**config.mk**
```make
export PLATFORM = asap7
export DESIGN_NAME = alu_share_ctrl
export DESIGN_NICKNAME = d
export VERILOG_FILES = /design/src/rtl/alu_share_ctrl.sv
export SDC_FILE = /design/constraint.sdc
export NUM_CORES = 1
export LEC_CHECK = 0
export ABC_CLOCK_PERIOD_IN_PS = 675
export BUFFER_PORTS_ARGS = -buffer_cell BUFx4_ASAP7_75t_R
export CORE_MARGIN = 1
export CORE_UTILIZATION = 56
export CORNER = TC
export CTS_CLUSTER_SIZE = 25
export DETAILED_ROUTE_END_ITERATION = 10
export GPL_TIMING_DRIVEN = 0
export PLACE_DENSITY = 0.84
export SYNTH_ARGS = -nofsm -noshare
export SYNTH_HDL_FRONTEND = slang
export SYNTH_HIERARCHICAL = 1
export SYNTH_MINIMUM_KEEP_SIZE = 0
export SYNTH_SLANG_ARGS = --single-unit
```
**constraint.sdc**
```tcl
# times in ps, capacitances in fF
create_clock -name clk -period 675 [get_ports clk]
set_clock_uncertainty 20 [all_clocks]
set_input_delay 33.75 -clock clk [delete_from_list [all_inputs] [get_ports clk]]
set_output_delay 33.75 -clock clk [all_outputs]
set_load 1 [all_outputs]
```
**src/rtl/alu_share_ctrl.sv**
```systemverilog
// alu_share_ctrl: round-robin sequencer sharing one 18-bit ALU
// between two valid/ready requesters, with a registered result.
//
// Ports:
//   clk, reset          rising-edge clock, sync active-high reset
//   reqA_* / reqB_*     request channels: valid, ready, op1, op2, choice
//   rspA_* / rspB_*     response channels: valid, ready
//   result              registered ALU result, shared by both responses
//   busy                high while a result is held

module alu_share_alu #(
  parameter int W = 18
) (
  input  logic [W-1:0] a,
  input  logic [W-1:0] b,
  input  logic [1:0]   choice,
  output logic [W-1:0] y
);

  always_comb begin
    y = '0;
    unique case (choice)
      2'b00: y = a + b;
      2'b01: y = a & b;
      2'b10: y = a | b;
      2'b11: y = a ^ b;
    endcase
  end

endmodule

module alu_share_ctrl #(
  parameter int DATA_W = 18
) (
  input  logic              clk,
  input  logic              reset,
  input  logic              reqA_valid,
  output logic              reqA_ready,
  input  logic [DATA_W-1:0] reqA_op1,
  input  logic [DATA_W-1:0] reqA_op2,
  input  logic [1:0]        reqA_choice,
  input  logic              reqB_valid,
  output logic              reqB_ready,
  input  logic [DATA_W-1:0] reqB_op1,
  input  logic [DATA_W-1:0] reqB_op2,
  input  logic [1:0]        reqB_choice,
  output logic              rspA_valid,
  input  logic              rspA_ready,
  output logic              rspB_valid,
  input  logic              rspB_ready,
  output logic [DATA_W-1:0] result,
  output logic              busy
);

  localparam logic S_IDLE = 1'b0;
  localparam logic S_RESP = 1'b1;

  localparam logic OWN_A = 1'b0;
  localparam logic OWN_B = 1'b1;

  logic              state;
  logic              owner;
  logic              last_grant;
  logic [DATA_W-1:0] result_q;

  logic              grant_a;
  logic              grant_b;
  logic              idle;
  logic              accept;
  logic              rsp_done;

  logic [DATA_W-1:0] alu_a;
  logic [DATA_W-1:0] alu_b;
  logic [1:0]        alu_choice;
  logic [DATA_W-1:0] alu_y;

  // On contention the requester that did not win last time goes.
  always_comb begin
    grant_a = 1'b0;
    grant_b = 1'b0;
    unique case (1'b1)
      (reqA_valid & reqB_valid): begin
        grant_a = (last_grant == OWN_B);
        grant_b = (last_grant == OWN_A);
      end
      (reqA_valid & ~reqB_valid): grant_a = 1'b1;
      (~reqA_valid & reqB_valid): grant_b = 1'b1;
      default: ;
    endcase
  end

  // Reset masks ready so nothing is accepted while it is held.
  assign idle       = (state == S_IDLE) & ~reset;
  assign reqA_ready = idle & grant_a;
  assign reqB_ready = idle & grant_b;
  assign accept     = reqA_ready | reqB_ready;

  assign rspA_valid = (state == S_RESP) & (owner == OWN_A);
  assign rspB_valid = (state == S_RESP) & (owner == OWN_B);
  assign rsp_done   = (rspA_valid & rspA_ready) |
                      (rspB_valid & rspB_ready);

  assign busy   = (state == S_RESP);
  assign result = result_q;

  always_comb begin
    alu_a      = reqA_op1;
    alu_b      = reqA_op2;
    alu_choice = reqA_choice;
    if (grant_b) begin
      alu_a      = reqB_op1;
      alu_b      = reqB_op2;
      alu_choice = reqB_choice;
    end
  end

  alu_share_alu #(
    .W (DATA_W)
  ) u_alu (
    .a      (alu_a),
    .b      (alu_b),
    .choice (alu_choice),
    .y      (alu_y)
  );

  always_ff @(posedge clk) begin
    if (reset) begin
      state      <= S_IDLE;
      owner      <= OWN_A;
      last_grant <= OWN_B;
      result_q   <= '0;
    end else begin
      unique case (state)
        S_IDLE: begin
          if (accept) begin
            state      <= S_RESP;
            owner      <= grant_b ? OWN_B : OWN_A;
            last_grant <= grant_b ? OWN_B : OWN_A;
            result_q   <= alu_y;
          end
        end
        S_RESP: begin
          if (rsp_done) begin
            state <= S_IDLE;
          end
        end
      endcase
    end
  end

endmodule

```
**asap7_excerpts/config.mk**
```make
# Some lines of asap7/config.mk
# A value set with ?= is a default, which the design's own settings replace.
export DONT_USE_CELLS          = *x1p*_ASAP7* *xp*_ASAP7*
export DONT_USE_CELLS          += SDF* ICG*
export MIN_ROUTING_LAYER       ?= M2
export MIN_CLK_ROUTING_LAYER   ?= M4
export MAX_ROUTING_LAYER       ?= M7
```
**asap7_excerpts/tech.lef**
```lef
# Some lines of asap7/lef/asap7_tech_1x_201209.lef
LAYER M2
  TYPE ROUTING ;
  DIRECTION HORIZONTAL ;
  WIDTH 0.018 ;
  PITCH 0.045 0.036 ;
END M2
LAYER M3
  TYPE ROUTING ;
  DIRECTION VERTICAL ;
  PITCH 0.036 ;
  WIDTH 0.018 ;
END M3
LAYER M4
  TYPE ROUTING ;
  DIRECTION HORIZONTAL ;
  PITCH 0.048 ;
  WIDTH 0.024 ;
END M4
LAYER M5
  TYPE ROUTING ;
  DIRECTION VERTICAL ;
  PITCH 0.048 ;
  WIDTH 0.024 ;
END M5
LAYER M6
  TYPE ROUTING ;
  DIRECTION HORIZONTAL ;
  PITCH 0.064 ;
  WIDTH 0.032 ;
END M6
LAYER M7
  TYPE ROUTING ;
  DIRECTION VERTICAL ;
  PITCH 0.064 ;
  WIDTH 0.032 ;
  TYPE ROUTING ;
  DIRECTION VERTICAL ;
END M7
# Some lines of asap7/lef/asap7sc7p5t_28_R_1x_220121a.lef
SITE asap7sc7p5t
  CLASS CORE ;
  SIZE 0.054 BY 0.270 ;
END asap7sc7p5t
```
**asap7_excerpts/setRC.tcl**
```tcl
# Some lines of asap7/setRC.tcl
# Resistance in kohm and capacitance in fF, per um of wire. Final timing uses extracted values instead.
set_layer_rc -layer M2 -resistance 4.62311E-02 -capacitance 1.84542E-01
set_layer_rc -layer M3 -resistance 3.63251E-02 -capacitance 1.53955E-01
set_layer_rc -layer M4 -resistance 2.03083E-02 -capacitance 1.89434E-01
set_layer_rc -layer M5 -resistance 1.93005E-02 -capacitance 1.71593E-01
set_layer_rc -layer M6 -resistance 1.18619E-02 -capacitance 1.76146E-01
set_layer_rc -layer M7 -resistance 1.25311E-02 -capacitance 1.47030E-01
set_wire_rc -signal -resistance 3.23151E-02 -capacitance 1.73323E-01
set_wire_rc -clock -resistance 5.13971E-02 -capacitance 1.44549E-01
```
**asap7_excerpts/cells.lib**
```liberty
/* An excerpt, not the whole library; the values are those that the flow read. Cells: for some kinds
   of gate, the type with the most total area after synthesis of the first run. Some cells of the
   worst setup path after synthesis of the first run are included. Delay tables are given for some
   arcs of that path. The other tables are samples, cut to their first index points. Units and
   nominal conditions, the same in each file, are given once. Everything else is left out. */
/* asap7/lib/NLDM/asap7sc7p5t_AO_RVT_TT_nldm_211120.lib.gz */
library (asap7sc7p5t_AO_RVT_TT_nldm_211120) {
  delay_model : table_lookup;
  capacitive_load_unit (1,ff);
  leakage_power_unit : "1pW";
  time_unit : "1ps";
  voltage_unit : "1V";
  nom_temperature : 25;
  nom_voltage : 0.7;
  operating_conditions (PVT_0P7V_25C) {
    process : 1;
    temperature : 25;
    voltage : 0.7;
  }
  lu_table_template (delay_template_7x7_x1) {
    variable_1 : input_net_transition;
    variable_2 : total_output_net_capacitance;
  }
  power_lut_template (power_template_7x7_x1) {
    variable_1 : input_transition_time;
    variable_2 : total_output_net_capacitance;
  }
  cell (AO21x1_ASAP7_75t_R) {
    area : 0.08748;
    leakage_power () {
      value : 121.333;
    }
    pin (Y) {
      direction : output;
      function : "(A1 * A2) + (B)";
      max_capacitance : 46.08;
      internal_power () {
        related_pin : "B";
        when : "(!A1 * !A2)";
        rise_power (power_template_7x7_x1) {
          index_1 ("5, 10");
          index_2 ("0.72, 1.44");
          values ( \
            "0.101072, 0.105126", \
            "0.096912, 0.100737" \
          );
        }
      }
    }
    pin (A1) {
      direction : input;
      capacitance : 0.556025;
    }
    pin (A2) {
      direction : input;
      capacitance : 0.57002;
    }
    pin (B) {
      direction : input;
      capacitance : 0.570737;
    }
  }
  cell (AO21x2_ASAP7_75t_R) {
    area : 0.10206;
    pin (Y) {
      direction : output;
      function : "(A1 * A2) + (B)";
      max_capacitance : 92.16;
      timing () {
        related_pin : "A1";
        timing_sense : positive_unate;
        timing_type : combinational;
        cell_fall (delay_template_7x7_x1) {
          index_1 ("5, 10, 20, 40, 80, 160, 320");
          index_2 ("1.44, 2.88, 5.76, 11.52, 23.04, 46.08, 92.16");
          values ( \
            "24.2869, 27.7812, 33.5188, 43.5906, 62.6349, 100.13, 174.899", \
            "25.6917, 29.1681, 34.9186, 45.0047, 64.0458, 101.542, 176.311", \
            "28.9825, 32.4551, 38.2093, 48.3022, 67.3462, 104.846, 179.63", \
            "35.1656, 38.66, 44.4161, 54.5548, 73.5718, 111.081, 185.851", \
            "44.5791, 48.2551, 54.2084, 64.4383, 83.5897, 121.102, 195.862", \
            "57.4978, 61.4716, 67.5228, 78.0676, 97.2472, 134.912, 209.729", \
            "75.2702, 79.7476, 86.4822, 97.1886, 116.34, 153.848, 228.79" \
          );
        }
      }
    }
    pin (A1) {
      direction : input;
      capacitance : 0.556339;
    }
    pin (A2) {
      direction : input;
      capacitance : 0.5718;
    }
    pin (B) {
      direction : input;
      capacitance : 0.572446;
    }
  }
}
/* asap7/lib/NLDM/asap7sc7p5t_INVBUF_RVT_TT_nldm_220122.lib.gz */
library (asap7sc7p5t_INVBUF_RVT_TT_nldm_211120) {
  lu_table_template (delay_template_7x7_x1) {
    variable_1 : input_net_transition;
    variable_2 : total_output_net_capacitance;
  }
  cell (BUFx2_ASAP7_75t_R) {
    area : 0.0729;
    pin (Y) {
      direction : output;
      function : "A";
      max_capacitance : 92.16;
      timing () {
        related_pin : "A";
        timing_sense : positive_unate;
        timing_type : combinational;
        cell_fall (delay_template_7x7_x1) {
          index_1 ("5, 10, 20, 40, 80, 160, 320");
          index_2 ("1.44, 2.88, 5.76, 11.52, 23.04, 46.08, 92.16");
          values ( \
            "18.469, 21.5177, 26.7805, 36.4587, 55.2937, 92.8053, 167.651", \
            "20.1543, 23.2247, 28.4881, 38.1668, 57.0363, 94.5265, 169.396", \
            "23.8343, 26.8191, 32.0155, 41.7962, 60.6564, 98.2173, 173.081", \
            "30.2713, 33.4216, 38.7057, 48.4234, 67.1997, 104.667, 179.54", \
            "39.1506, 42.5447, 48.1008, 57.9234, 76.8625, 114.324, 189.127", \
            "51.4428, 55.2048, 61.1634, 71.2342, 90.1515, 127.804, 202.553", \
            "67.8243, 72.1925, 78.8022, 89.4095, 108.375, 145.638, 220.33" \
          );
        }
      }
    }
    pin (A) {
      direction : input;
      capacitance : 0.534279;
    }
  }
}
/* asap7/lib/NLDM/asap7sc7p5t_OA_RVT_TT_nldm_211120.lib.gz */
library (asap7sc7p5t_OA_RVT_TT_nldm_211120) {
  lu_table_template (delay_template_7x7_x1) {
    variable_1 : input_net_transition;
    variable_2 : total_output_net_capacitance;
  }
  power_lut_template (power_template_7x7_x1) {
    variable_1 : input_transition_time;
    variable_2 : total_output_net_capacitance;
  }
  cell (OA211x2_ASAP7_75t_R) {
    area : 0.11664;
    leakage_power () {
      value : 158.446;
    }
    pin (Y) {
      direction : output;
      function : "(A1 * B * C) + (A2 * B * C)";
      max_capacitance : 92.16;
      timing () {
        related_pin : "A1";
        timing_sense : positive_unate;
        timing_type : combinational;
        cell_fall (delay_template_7x7_x1) {
          index_1 ("5, 10, 20, 40, 80, 160, 320");
          index_2 ("1.44, 2.88, 5.76, 11.52, 23.04, 46.08, 92.16");
          values ( \
            "31.6938, 35.6554, 42.0302, 52.7124, 72.2372, 110.007, 185.073", \
            "32.9037, 36.8356, 43.1907, 53.9317, 73.4667, 111.25, 186.32", \
            "35.2463, 39.199, 45.577, 56.3209, 75.8527, 113.639, 188.727", \
            "40.2139, 44.1153, 50.442, 61.1515, 80.6132, 118.37, 193.433", \
            "48.3965, 52.5205, 59.0482, 69.9597, 89.5937, 127.371, 202.461", \
            "60.8467, 65.2466, 72.212, 83.4145, 103.251, 141.152, 216.111", \
            "79.1542, 84.0003, 91.4312, 103.116, 123.28, 161.336, 236.476" \
          );
        }
      }
      internal_power () {
        related_pin : "C";
        when : "(!A1 * A2 * B)";
        rise_power (power_template_7x7_x1) {
          index_1 ("5, 10");
          index_2 ("1.44, 2.88, 5.76");
          values ( \
            "0.182451, 0.188444, 0.196101", \
            "0.18054, 0.186668, 0.194851" \
          );
        }
      }
    }
    pin (A1) {
      direction : input;
      capacitance : 0.488092;
    }
    pin (A2) {
      direction : input;
      capacitance : 0.516908;
    }
    pin (B) {
      direction : input;
      capacitance : 0.393812;
    }
    pin (C) {
      direction : input;
      capacitance : 0.404454;
    }
  }
}
/* asap7/lib/NLDM/asap7sc7p5t_SEQ_RVT_TT_nldm_220123.lib */
library (asap7sc7p5t_SEQ_RVT_TT_nldm_220123) {
  cell (DFFHQNx1_ASAP7_75t_R) {
    area : 0.2916;
    leakage_power () {
      value : 229.737;
    }
    pin (QN) {
      direction : output;
      function : "IQN";
      max_capacitance : 46.08;
    }
    pin (CLK) {
      direction : input;
      capacitance : 0.474736;
    }
    pin (D) {
      direction : input;
      capacitance : 0.558822;
    }
    ff (IQN,IQNN) {
      clocked_on : "CLK";
      next_state : "!D";
    }
  }
}
/* asap7/lib/NLDM/asap7sc7p5t_SIMPLE_RVT_TT_nldm_211120.lib.gz */
library (asap7sc7p5t_SIMPLE_RVT_TT_nldm_211120) {
  cell (AND2x2_ASAP7_75t_R) {
    area : 0.08748;
    leakage_power () {
      value : 149.786;
    }
    pin (Y) {
      direction : output;
      function : "(A * B)";
      max_capacitance : 92.16;
    }
    pin (A) {
      direction : input;
      capacitance : 0.483326;
    }
    pin (B) {
      direction : input;
      capacitance : 0.526322;
    }
  }
  cell (XOR2x2_ASAP7_75t_R) {
    area : 0.16038;
    leakage_power () {
      value : 239.295;
    }
    pin (Y) {
      direction : output;
      function : "(A * !B) + (!A * B)";
      max_capacitance : 92.16;
    }
    pin (A) {
      direction : input;
      capacitance : 0.920837;
    }
    pin (B) {
      direction : input;
      capacitance : 0.972031;
    }
  }
}
```
# Word-level counts from Yosys, hierarchy flattened
# Cells that the tools add are included.
[totals]
ff_bits = 21
input_bits = 82
out_inout_bits = 23
wordCells = 41
[op_classes]
reduce_logical = 2
bitwise = 21
n_eq_ne = 3
mux = 10
n_addsub = 1
[ops]
columns = ["operator", "count"]
rows = [
  ["18-bit case mux with 4 select lines", 1],
  ["18-bit 2-to-1 mux", 2],
  ["18-bit adder", 1],
  ["18-bit bitwise AND", 1],
  ["18-bit OR", 1],
  ["18-bit XOR", 1],
  ["1-bit bitwise AND", 10],
  ["1-bit inverter", 6],
  ["1-bit case mux with 2 select lines", 3],
  ["2-bit equality test, second input constant", 2],
  ["1-bit 2-to-1 mux", 3],
  ["2-bit by 1-bit equality test with 1-bit output, second input constant", 1],
  ["2-bit logical NOT", 1],
  ["2-bit 2-to-1 mux", 1],
  ["1-bit OR", 2],
  ["2-bit AND reduction", 1],
]

# Logic depth before layout (Yosys ltp)
# Gate-level depths: netlist of the first run.
[logic_depth]
ltp_word = 7
ltp_mapped = 16

# Hierarchy
# Netlist of the first run, hierarchy kept.
[by_module_without_submodules]
columns = ["module", "cells_each", "area_each_um2", "n_inst", "seq_area_each_um2"]
rows = [
  ["alu_share_alu", 301, 29.976, 1, 0.000],
  ["alu_share_ctrl", 196, 23.518, 1, 6.124],
]

# Least setup slack after synthesis of the first run
# No wires, ideal clock.
[synth_path]
kind = "register -> register"
startpoint = "register last_grant"
endpoint = "register result_q[12], in the netlist result[12]"
setup_slack_ps = 152.9
t_arrival_ps = 496.3
n_path_buf = 1
t_required_ps = 649.2
stages_incl_launch_ff = 16
period_less_slack_ps = 522.1
cell_sequence = "DFFHQNx1 BUFx2 OA211x2 AO21x1 NAND2x1 INVx1 FAx1 INVx1 MAJx2 OA211x2 OA211x2 AO21x2 OR4x1 AO21x1 OA211x2 AO21x1"
[synth_between]
elab_chain_len = 5
[synth_rtl]
columns = ["element", "line", "source"]
rows = [
  ["start: declaration", "63", "logic last_grant;"],
  ["start signal: assignment", "138", "last_grant <= grant_b ? OWN_B : OWN_A;"],
  ["1-bit inverter", "84", "grant_b = (last_grant == OWN_A);"],
  ["1-bit case mux with 2 select lines", "81", "unique case (1'b1)"],
  ["18-bit 2-to-1 mux", "110", "if (grant_b) begin"],
  ["net alu_b[0]", "73", "logic [DATA_W-1:0] alu_b;"],
  ["18-bit adder", "23", "2'b00: y = a + b;"],
  ["18-bit case mux with 4 select lines", "22", "unique case (choice)"],
  ["net alu_y[12]", "75", "logic [DATA_W-1:0] alu_y;"],
  ["end signal: assignment", "139", "result_q <= alu_y;"],
  ["end: declaration", "64", "logic [DATA_W-1:0] result_q;"],
]
# The timed path passes the listed nets, and every way through them passes these cells.
# A chain may end at the register's enable or synchronous reset.

# Worst setup path after layout of the first run
# Ends and elaborated chain as after synthesis.

# Cells and area after synthesis of the first run, for the excerpt's cell types
[synth_cell_usage]
columns = ["cell_type", "count", "area_um2"]
rows = [
  ["OA211x2", 57, 6.648],
  ["AO21x1", 73, 6.386],
  ["DFFHQNx1", 21, 6.124],
  ["AND2x2", 35, 3.062],
  ["XOR2x2", 16, 2.566],
  ["BUFx2", 32, 2.333],
  ["AO21x2", 11, 1.123],
  ["other types (29)", 252, 25.253],
  ["all cells", 497, 53.494],
]

# Slew, load and delay along the worst setup path after synthesis of the first run
# No wires, ideal clock.
[synth_path_start]
kind = "register -> register"
launch_clock_arrival_ps = 0.0
[synth_arcs]
columns = ["cell_type", "arc", "edges", "input_slew_ps", "fanout", "load_fF", "arc_delay_ps"]
rows = [
  ["DFFHQNx1", "CLK->QN", "rise->fall", 0.0, 6, 3.79, 61.1],
  ["BUFx2", "A->Y", "fall->fall", 40.7, 10, 4.88, 37.3],
  ["OA211x2", "A1->Y", "fall->fall", 21.5, 1, 0.57, 33.2],
  ["AO21x1", "B->Y", "fall->fall", 12.6, 2, 2.12, 28.3],
  ["NAND2x1", "B->Y", "fall->rise", 18.9, 3, 1.68, 17.4],
  ["INVx1", "A->Y", "rise->fall", 22.5, 1, 1.49, 14.1],
  ["FAx1", "CI->CON", "fall->rise", 15.4, 3, 1.51, 28.1],
  ["INVx1", "A->Y", "rise->fall", 48.8, 3, 2.47, 24.4],
  ["MAJx2", "C->Y", "fall->fall", 27.4, 2, 1.10, 32.7],
  ["OA211x2", "A2->Y", "fall->fall", 11.5, 2, 1.49, 33.5],
  ["OA211x2", "A1->Y", "fall->fall", 15.8, 5, 3.76, 40.1],
  ["AO21x2", "A1->Y", "fall->fall", 23.4, 4, 2.85, 33.4],
  ["OR4x1", "D->Y", "fall->fall", 16.2, 1, 0.57, 38.0],
  ["AO21x1", "A2->Y", "fall->fall", 13.0, 1, 0.39, 19.8],
  ["OA211x2", "B->Y", "fall->fall", 7.8, 1, 0.55, 33.6],
  ["AO21x1", "A1->Y", "fall->fall", 12.5, 1, 0.56, 21.3],
]
[synth_path_end]
t_arrival_ps = 496.3
t_required_ps = 649.2
setup_slack_ps = 152.9

==> results of run 1 <==
==> kinds of logic (layout without fill, tap and decap cells) <==
family,after synthesis,count (layout),share of synthesized area [%]
adders and majority gates,19,19,4.82
xor gates and xnor gates,16,16,4.80
AOI/OAI and AO/OA,216,216,45.9
DFF,21,21,11.4
buffers and inverters,97,208,11.4
and+or+nand+nor,128,128,21.6
==> cells in the final DEF (no fill, tap or decap), drive strengths merged <==
master and n:
AND2 35, AND3 16, AND4 6, AO21 84
AO22 2, AO221 6, AO32 3, AOI21 8
AOI211 20, AOI22 5, AOI221 3, BUF 155
DFFHQN 21, FA 1, INV 53, MAJ 18
NAND2 19, NAND3 2, NOR2 24, OA21 15
OA211 57, OA22 2, OAI21 10, OAI22 1
OR2 10, OR3 11, OR4 4, OR5 1
XOR2 16
==> flip-flops by register name, indices dropped and copies added (netlist names) <==
signal      count
last_grant      1
result         18
owner           1
busy            1
==> power by group through the flow <==
stage / sequential (mW) / combinational, mW / clock [mW]
2_1_floorplan: 0.0502 / 0.129 / 0
3_3_place_gp: 0.0506 / 0.162 / 0
3_5_place_dp: 0.0507 / 0.164 / 0
4_1_cts: 0.0490 / 0.165 / 0.0171
5_1_grt: 0.0494 / 0.172 / 0.0180
6_report: 0.0490 / 0.165 / 0.0167
==> critical path: cells and delay by family (launching register included) <==
family,cells,cell delay [ps]
compound gates,8,258
buf+inv,3,85
flops,1,78
fa+ha+maj,2,66
simple gates,2,61
==> worst paths after layout <==
check / startpoint / endpoint / slack, ps / cells after the start
max: last_grant / result[12] / 101 / 15
min: reset / busy / 5 / 3
max reg2reg: last_grant / result[12] / 101 / 15
min reg2reg: result[14] / result[14] / 47 / 2
==> metal layers <==
| layer | vias up | GRT usage (%) | part of all wire [%] |
|---|---|---|---|
| M2 | 2548 | 25.1 | 36 |
| M6 | 0 | 0 | 0 |
| M4 | 36 | 4.06 | 13 |
| M1 | 2010 | - | - |
| M5 | 0 | 1.54 | 2.3 |
| M3 | 330 | 23.5 | 49 |
| M7 | - | 0 | 0 |
==> layout make-up <==
cell class,instances,area [sq um],share of cell area [%]
inverter,53,2.32,3.48
multi-input combinational,379,41.3,61.9
tap,70,2.04,3.06
sequential,21,6.12,9.19
clock buffer,4,0.292,0.437
timing repair buffer,107,10.8,16.3
buffer,44,3.79,5.69
==> timing repair <==
action,in CTS,in global routing
setup buffers,0,0
hold buffers,2,1
endpoints found under the hold margin,2,1
==> results.md, run 1 <==
- Outcome: complete, no violations
- Synth top area cells: OA211x2, AO21x1, DFFHQNx1, AOI211x1, AND2x2
- PwrDens: 3470 nW/um^2
- Slew Limit Headroom: 80.7%
- H-tree depth: 1
- Seq pwr share: 21.2%
- RSZ-0062 raised after global routing: no
- Number of max-cap violations: 0
- Synth async-reset ratio: 0%
- Combinational Power Share: 71.6%
- WL M2: 465 um
- Crit-path slowest cell: DFFHQNx1
- First-pass GRT wire length: 2070 um
- CTS resizes: 0
- Worst Hold Class: input port to flip-flop
- Clock tree sinks: 21
- Fin. max-slew vios: 0
- Antenna cells: 0
- Fmax achieved: 1740 MHz
- Die width: 11.8 um
- PortBufs: 104
- # IOs: 105
- Final hold slack: 5.46 ps
- DP Area: 66.1 sq um
- Cts bufs inserted: 3
- Leading register cell type out of synthesis: DFFHQNx1
- Leakage power: 58.0 nW
- Crit-path max cell delay: 78 ps
- Number of global-route vias before repair: 4589
- Critical path, cell by cell: BUFx2 -> OA211x2 -> AO21x1 -> NAND2x1 -> INVx1 -> FAx1 -> INVx1 -> MAJx2 -> OA211x2 -> OA211x2 -> AO21x2 -> OR4x1 -> AO21x1 -> OA211x2 -> AO21x1
- Nets: 692
- Area of the mapped netlist: 53.5 sq um
- Sequential area share after synthesis: 11.4%
- Remaining antenna violation count: 0
- DP Cell Count: 671
- Crit path time final: 574 ps
- Die ar.: 139 sq um
- Setup ws final: 101 ps
- Post-Place Worst Slack: 109 ps
- Top cell type by total area after synthesis: OA211x2
- Drt drc: 0
- Int Pwr: 0.140 mW
- Post-Synthesis Cells: 497
- Filler-free cell count of the finished design: 678
- Top-area cell type share of the netlist area: 12.4%
- Synth cell types: 36
- Hold Violations, Final: 0
- M4 Routed Length: 166 um
- Clock Tree Buf Depth: 2
- Synth Warn #: 33
- Critical Path Sink Type: flip-flop
- Drt total wl: 1280 um
- Routed vias: 4924
- Gpl congestion: 0.560
- FILL cells: 544
- Total gr overflow: 0
- Average wire per standard cell: 1.89 um
- DP HPWL: 1090 um
- Syn-to-layout area delta: 24.6%
- Crit start category: flip-flop
- Critical Path Fanout Max: 10
- Via density: 7.26
- Net Sw Frac: 39.6%
- Maximum vdd drop: 1.85 mV
- Initial DRC Count: 145
- Final Core Density: 72.6%
- Worst EP arrival: 600 ps
- Syn nets: 580
- Rows: 35
- Pin count of the biggest net entering global routing: 12
- DIE HEIGHT: 11.8 um
- All-Layer GR Usage: 11.2%
- TritonCTS clock tree: built
- Slew @ Worst Pin: 61.7 ps
- Seq cells post-synth: 21
- Worst-skew pair later-pin latency: 46 ps
- Kind of critical path: flip-flop to flip-flop
- Syn Area/Cell: 0.108 sq um
- Power share of the clock group: 7.2%
- Clk pin slew, worst setup/hold paths: 35 ps
- NetSw: 0.0914 mW
- Final Cycle Share: 85.1%
- # setup viols final: 0
- DR WL M3: 623 um
- Fin area: 66.7 sq um
- Layout cell share with drive strength beyond 1: 52.6%
- Core Area: 91.9 sq um
- Power Total: 0.231 mW
- Cell with the most instances after synthesis: AO21x1
- Synth cell count leaders: AO21x1, OA211x2, INVx1
- CP dominant cell by count: OA211x2
- TritonRoute pass-1 iters: 4
- Initial Utilization: 58.2%
- Sum Neg Setup Slack: 0 ps
- Root Driver: BUFx2
- CP required: 701 ps
Note: power is estimated with default switching activity, not from simulation.
==> run 2, diff against run 1 <==
--- a/config.mk
+++ b/config.mk
@@ -8,12 +8,11 @@
 export ABC_CLOCK_PERIOD_IN_PS = 675
 export BUFFER_PORTS_ARGS = -buffer_cell BUFx4_ASAP7_75t_R
 export CORE_MARGIN = 1
-export CORE_UTILIZATION = 56
+export CORE_UTILIZATION = 40
 export CORNER = TC
 export CTS_CLUSTER_SIZE = 25
 export DETAILED_ROUTE_END_ITERATION = 10
 export GPL_TIMING_DRIVEN = 0
-export PLACE_DENSITY = 0.84
 export SYNTH_ARGS = -nofsm -noshare
 export SYNTH_HDL_FRONTEND = slang
 export SYNTH_HIERARCHICAL = 1
==> run 2 against run 1 <==
Against the previous run:
- critical path type unchanged
- sequential share of layout area fell by 0.058 points
- sequential power barely moved
- first-iteration DRC count rose by 30%
==> results.md, run 2 (synthesis gave the netlist of run 1 again) <==
- Drt drc: 0 (unchanged)
- Final Cycle Share: 85.1% (about the same)
- Pin count of the biggest net entering global routing: 12 (unchanged)
- Total gr overflow: 0 (unchanged)
- Number of global-route vias before repair: 4622 (was 4589)
- Clk pin slew, worst setup/hold paths: 23 ps (was 35 ps)
- Syn-to-layout area delta: 25.4% (was 24.6%)
- Fin. max-slew vios: 0 (unchanged)
- Critical Path Fanout Max: 10 (unchanged)
- Maximum vdd drop: 1.00 mV (was 1.85 mV)
- Number of max-cap violations: 0 (unchanged)
- Commonest non-fill, non-tap cells in the layout: BUFx4, AO21x1, OA211x2, INVx1 (was BUFx4, AO21x1, OA211x2, INVx1, BUFx2)
- Remaining antenna violation count: 0 (unchanged)
- Crit-path slowest cell: DFFHQNx1 (unchanged)
- FILL cells: 750 (was 544)
- CP required: 705 ps (was 701 ps)
- Crit start category: flip-flop (unchanged)
- Die ar.: 184 sq um (was 139 sq um)
- Critical path, cell by cell: BUFx2 -> OA211x2 -> AO21x1 -> NAND2x1 -> INVx1 -> FAx1 -> INVx1 -> MAJx2 -> OA211x2 -> OA211x2 -> AO21x2 -> OR4x1 -> AO21x1 -> OA211x2 -> AO21x1 (unchanged)
- Max reg flops: 18 (unchanged)
- WL M2: 606 um (was 465 um)
- Slew @ Worst Pin: 66.8 ps (was 61.7 ps)
- Kind of critical path: flip-flop to flip-flop (unchanged)
- Leakage power: 58.1 nW (was 58.0 nW)
- Fmax achieved: 1740 MHz (about the same)
- Root Driver: BUFx4 (was BUFx2)
- Outcome: complete, no violations (unchanged)
- M4 Routed Length: 140 um (was 166 um)
- Average wire per standard cell: 2.14 um (was 1.89 um)
- Clock Tree Buf Depth: 2 (unchanged)
- First-pass GRT wire length: 2300 um (was 2070 um)
- Sum Neg Setup Slack: 0 ps (unchanged)
- Setup Buffers After CTS: 0 (unchanged)
- Clock tree sinks: 21 (unchanged)
- Crit-path max cell delay: 74 ps (was 78 ps)
- H-tree depth: 1 (unchanged)
- All-Layer GR Usage: 9.74% (was 11.2%)
- CP dominant cell by count: OA211x2 (unchanged)
- DIE HEIGHT: 13.6 um (was 11.8 um)
- Worst-skew pair later-pin latency: 52 ps (was 46 ps)
- Drt total wl: 1480 um (was 1280 um)
- Rows: 42 (was 35)
- Die width: 13.6 um (was 11.8 um)
- Post-Place Worst Slack: 106 ps (was 109 ps)
- PortBufs: 104 (unchanged)
- # IOs: 105 (unchanged)
- Initial Utilization: 41.0% (was 58.2%)
- Crit path time final: 574 ps (about the same)
- Hold Violations, Final: 0 (unchanged)
- Final hold slack: 0.143 ps (was 5.46 ps)
- TritonRoute pass-1 iters: 4 (unchanged)
- CTS resizes: 0 (unchanged)
- Setup ws final: 101 ps (about the same)
- Commonest non-fill, non-tap cell in the layout: BUFx4 (unchanged)
- Initial DRC Count: 188 (was 145)
- DR WL M3: 688 um (was 623 um)
- Nets: 691 (was 692)
- PwrDens: 3520 nW/um^2 (was 3470 nW/um^2)
- Routed vias: 4983 (was 4924)
- Layout cell share with drive strength beyond 1: 52.6% (about the same)
- Worst Hold Class: input port to flip-flop (unchanged)
- Antenna cells: 0 (unchanged)
- Cts bufs inserted: 3 (unchanged)
- Via density: 7.21 (was 7.26)
- # setup viols final: 0 (unchanged)
- Critical Path Sink Type: flip-flop (unchanged)
- Sequential cell area: 6.12 sq um (unchanged)
- TritonCTS clock tree: built (unchanged)
- Gpl congestion: 0.599 (was 0.560)
- RSZ-0062 raised after global routing: no (unchanged)
- Worst path bufs/invs: 3 (unchanged)
- DP HPWL: 1210 um (was 1090 um)
- Kind of cell with the highest combined delay on the critical path: compound AO/OA/AOI/OAI gates (unchanged)
- Core Area: 130 sq um (was 91.9 sq um)
- Slew Limit Headroom: 79.1% (was 80.7%)
- Multi-input logic area: 41.3 sq um (unchanged)
- Worst EP arrival: 604 ps (was 600 ps)
-- run 2: cell count changes in the layout (fill, tap and decap cells not counted), sizes merged --
cell  before  now
BUF      155  154
-- run 2: area by class of cell --
type,count,share of cell area (%)
repair buffers,106,16.0
flip-flops and latches,21,9.13
multi-input cells,379,61.5
well taps,84,3.65
clock buffers,4,0.565
plain buffers,44,5.65
inverters,53,3.46
-- run 2: worst paths after layout --
path                end  slack [ps]       start  cells past startpoint
max          result[12]         101  last_grant                     15
min                busy         0.1  rspB_ready                      3
max reg2reg  result[12]         101  last_grant                     15
min reg2reg  result[11]          48  result[11]                      2
-- run 2: stage by stage --
stage	instance area [sq um]	power, mW	utilization [%]	cells
global route	67.1	0.246	51.4	691
floorplan	53.5	0.180	-	497
detailed placement	66.6	0.217	51.0	685
finish	67.1	0.236	51.4	691
global placement	66.6	0.216	51.0	685
CTS	67.1	0.237	51.4	691
-- run 2: repair_timing --
| action | in CTS | in global routing |
|---|---|---|
| setup endpoints to repair | 0 | 0 |
| hold endpoints to repair | 2 | 0 |
| hold buffers | 2 | 0 |
-- run 2: per-layer routing --
metal / vias up / GRT usage, % / share of wire [%]
M4: 51 / 2.94 / 9.5
M1: 2008 / - / -
M6: 0 / 0 / 0
M3: 272 / 19.4 / 46
M7: - / 0 / 0
M5: 0 / 2.00 / 3.0
M2: 2652 / 22.9 / 41
-- run 2: worst register-to-register path: stages, from the launching register on --
cell and delay (ps):
DFFHQNx1 74, BUFx2 45, OA211x2 37, AO21x1 29, NAND2x1 20, INVx1 16, FAx1 30, INVx1 26
MAJx2 35, OA211x2 35, OA211x2 43, AO21x2 38, OR4x1 40, AO21x1 20, OA211x2 37, AO21x1 24
-- run 2: power by group --
part | leakage, nW | total [mW] | switching (mW) | internal [mW]
Clock | 0.426 | 0.0206 | 0.0111 | 0.00954
Combinational | 52.9 | 0.167 | 0.0785 | 0.0883
Sequential | 4.73 | 0.0490 | 0.00375 | 0.0452
Total | 58.1 | 0.236 | 0.0933 | 0.143
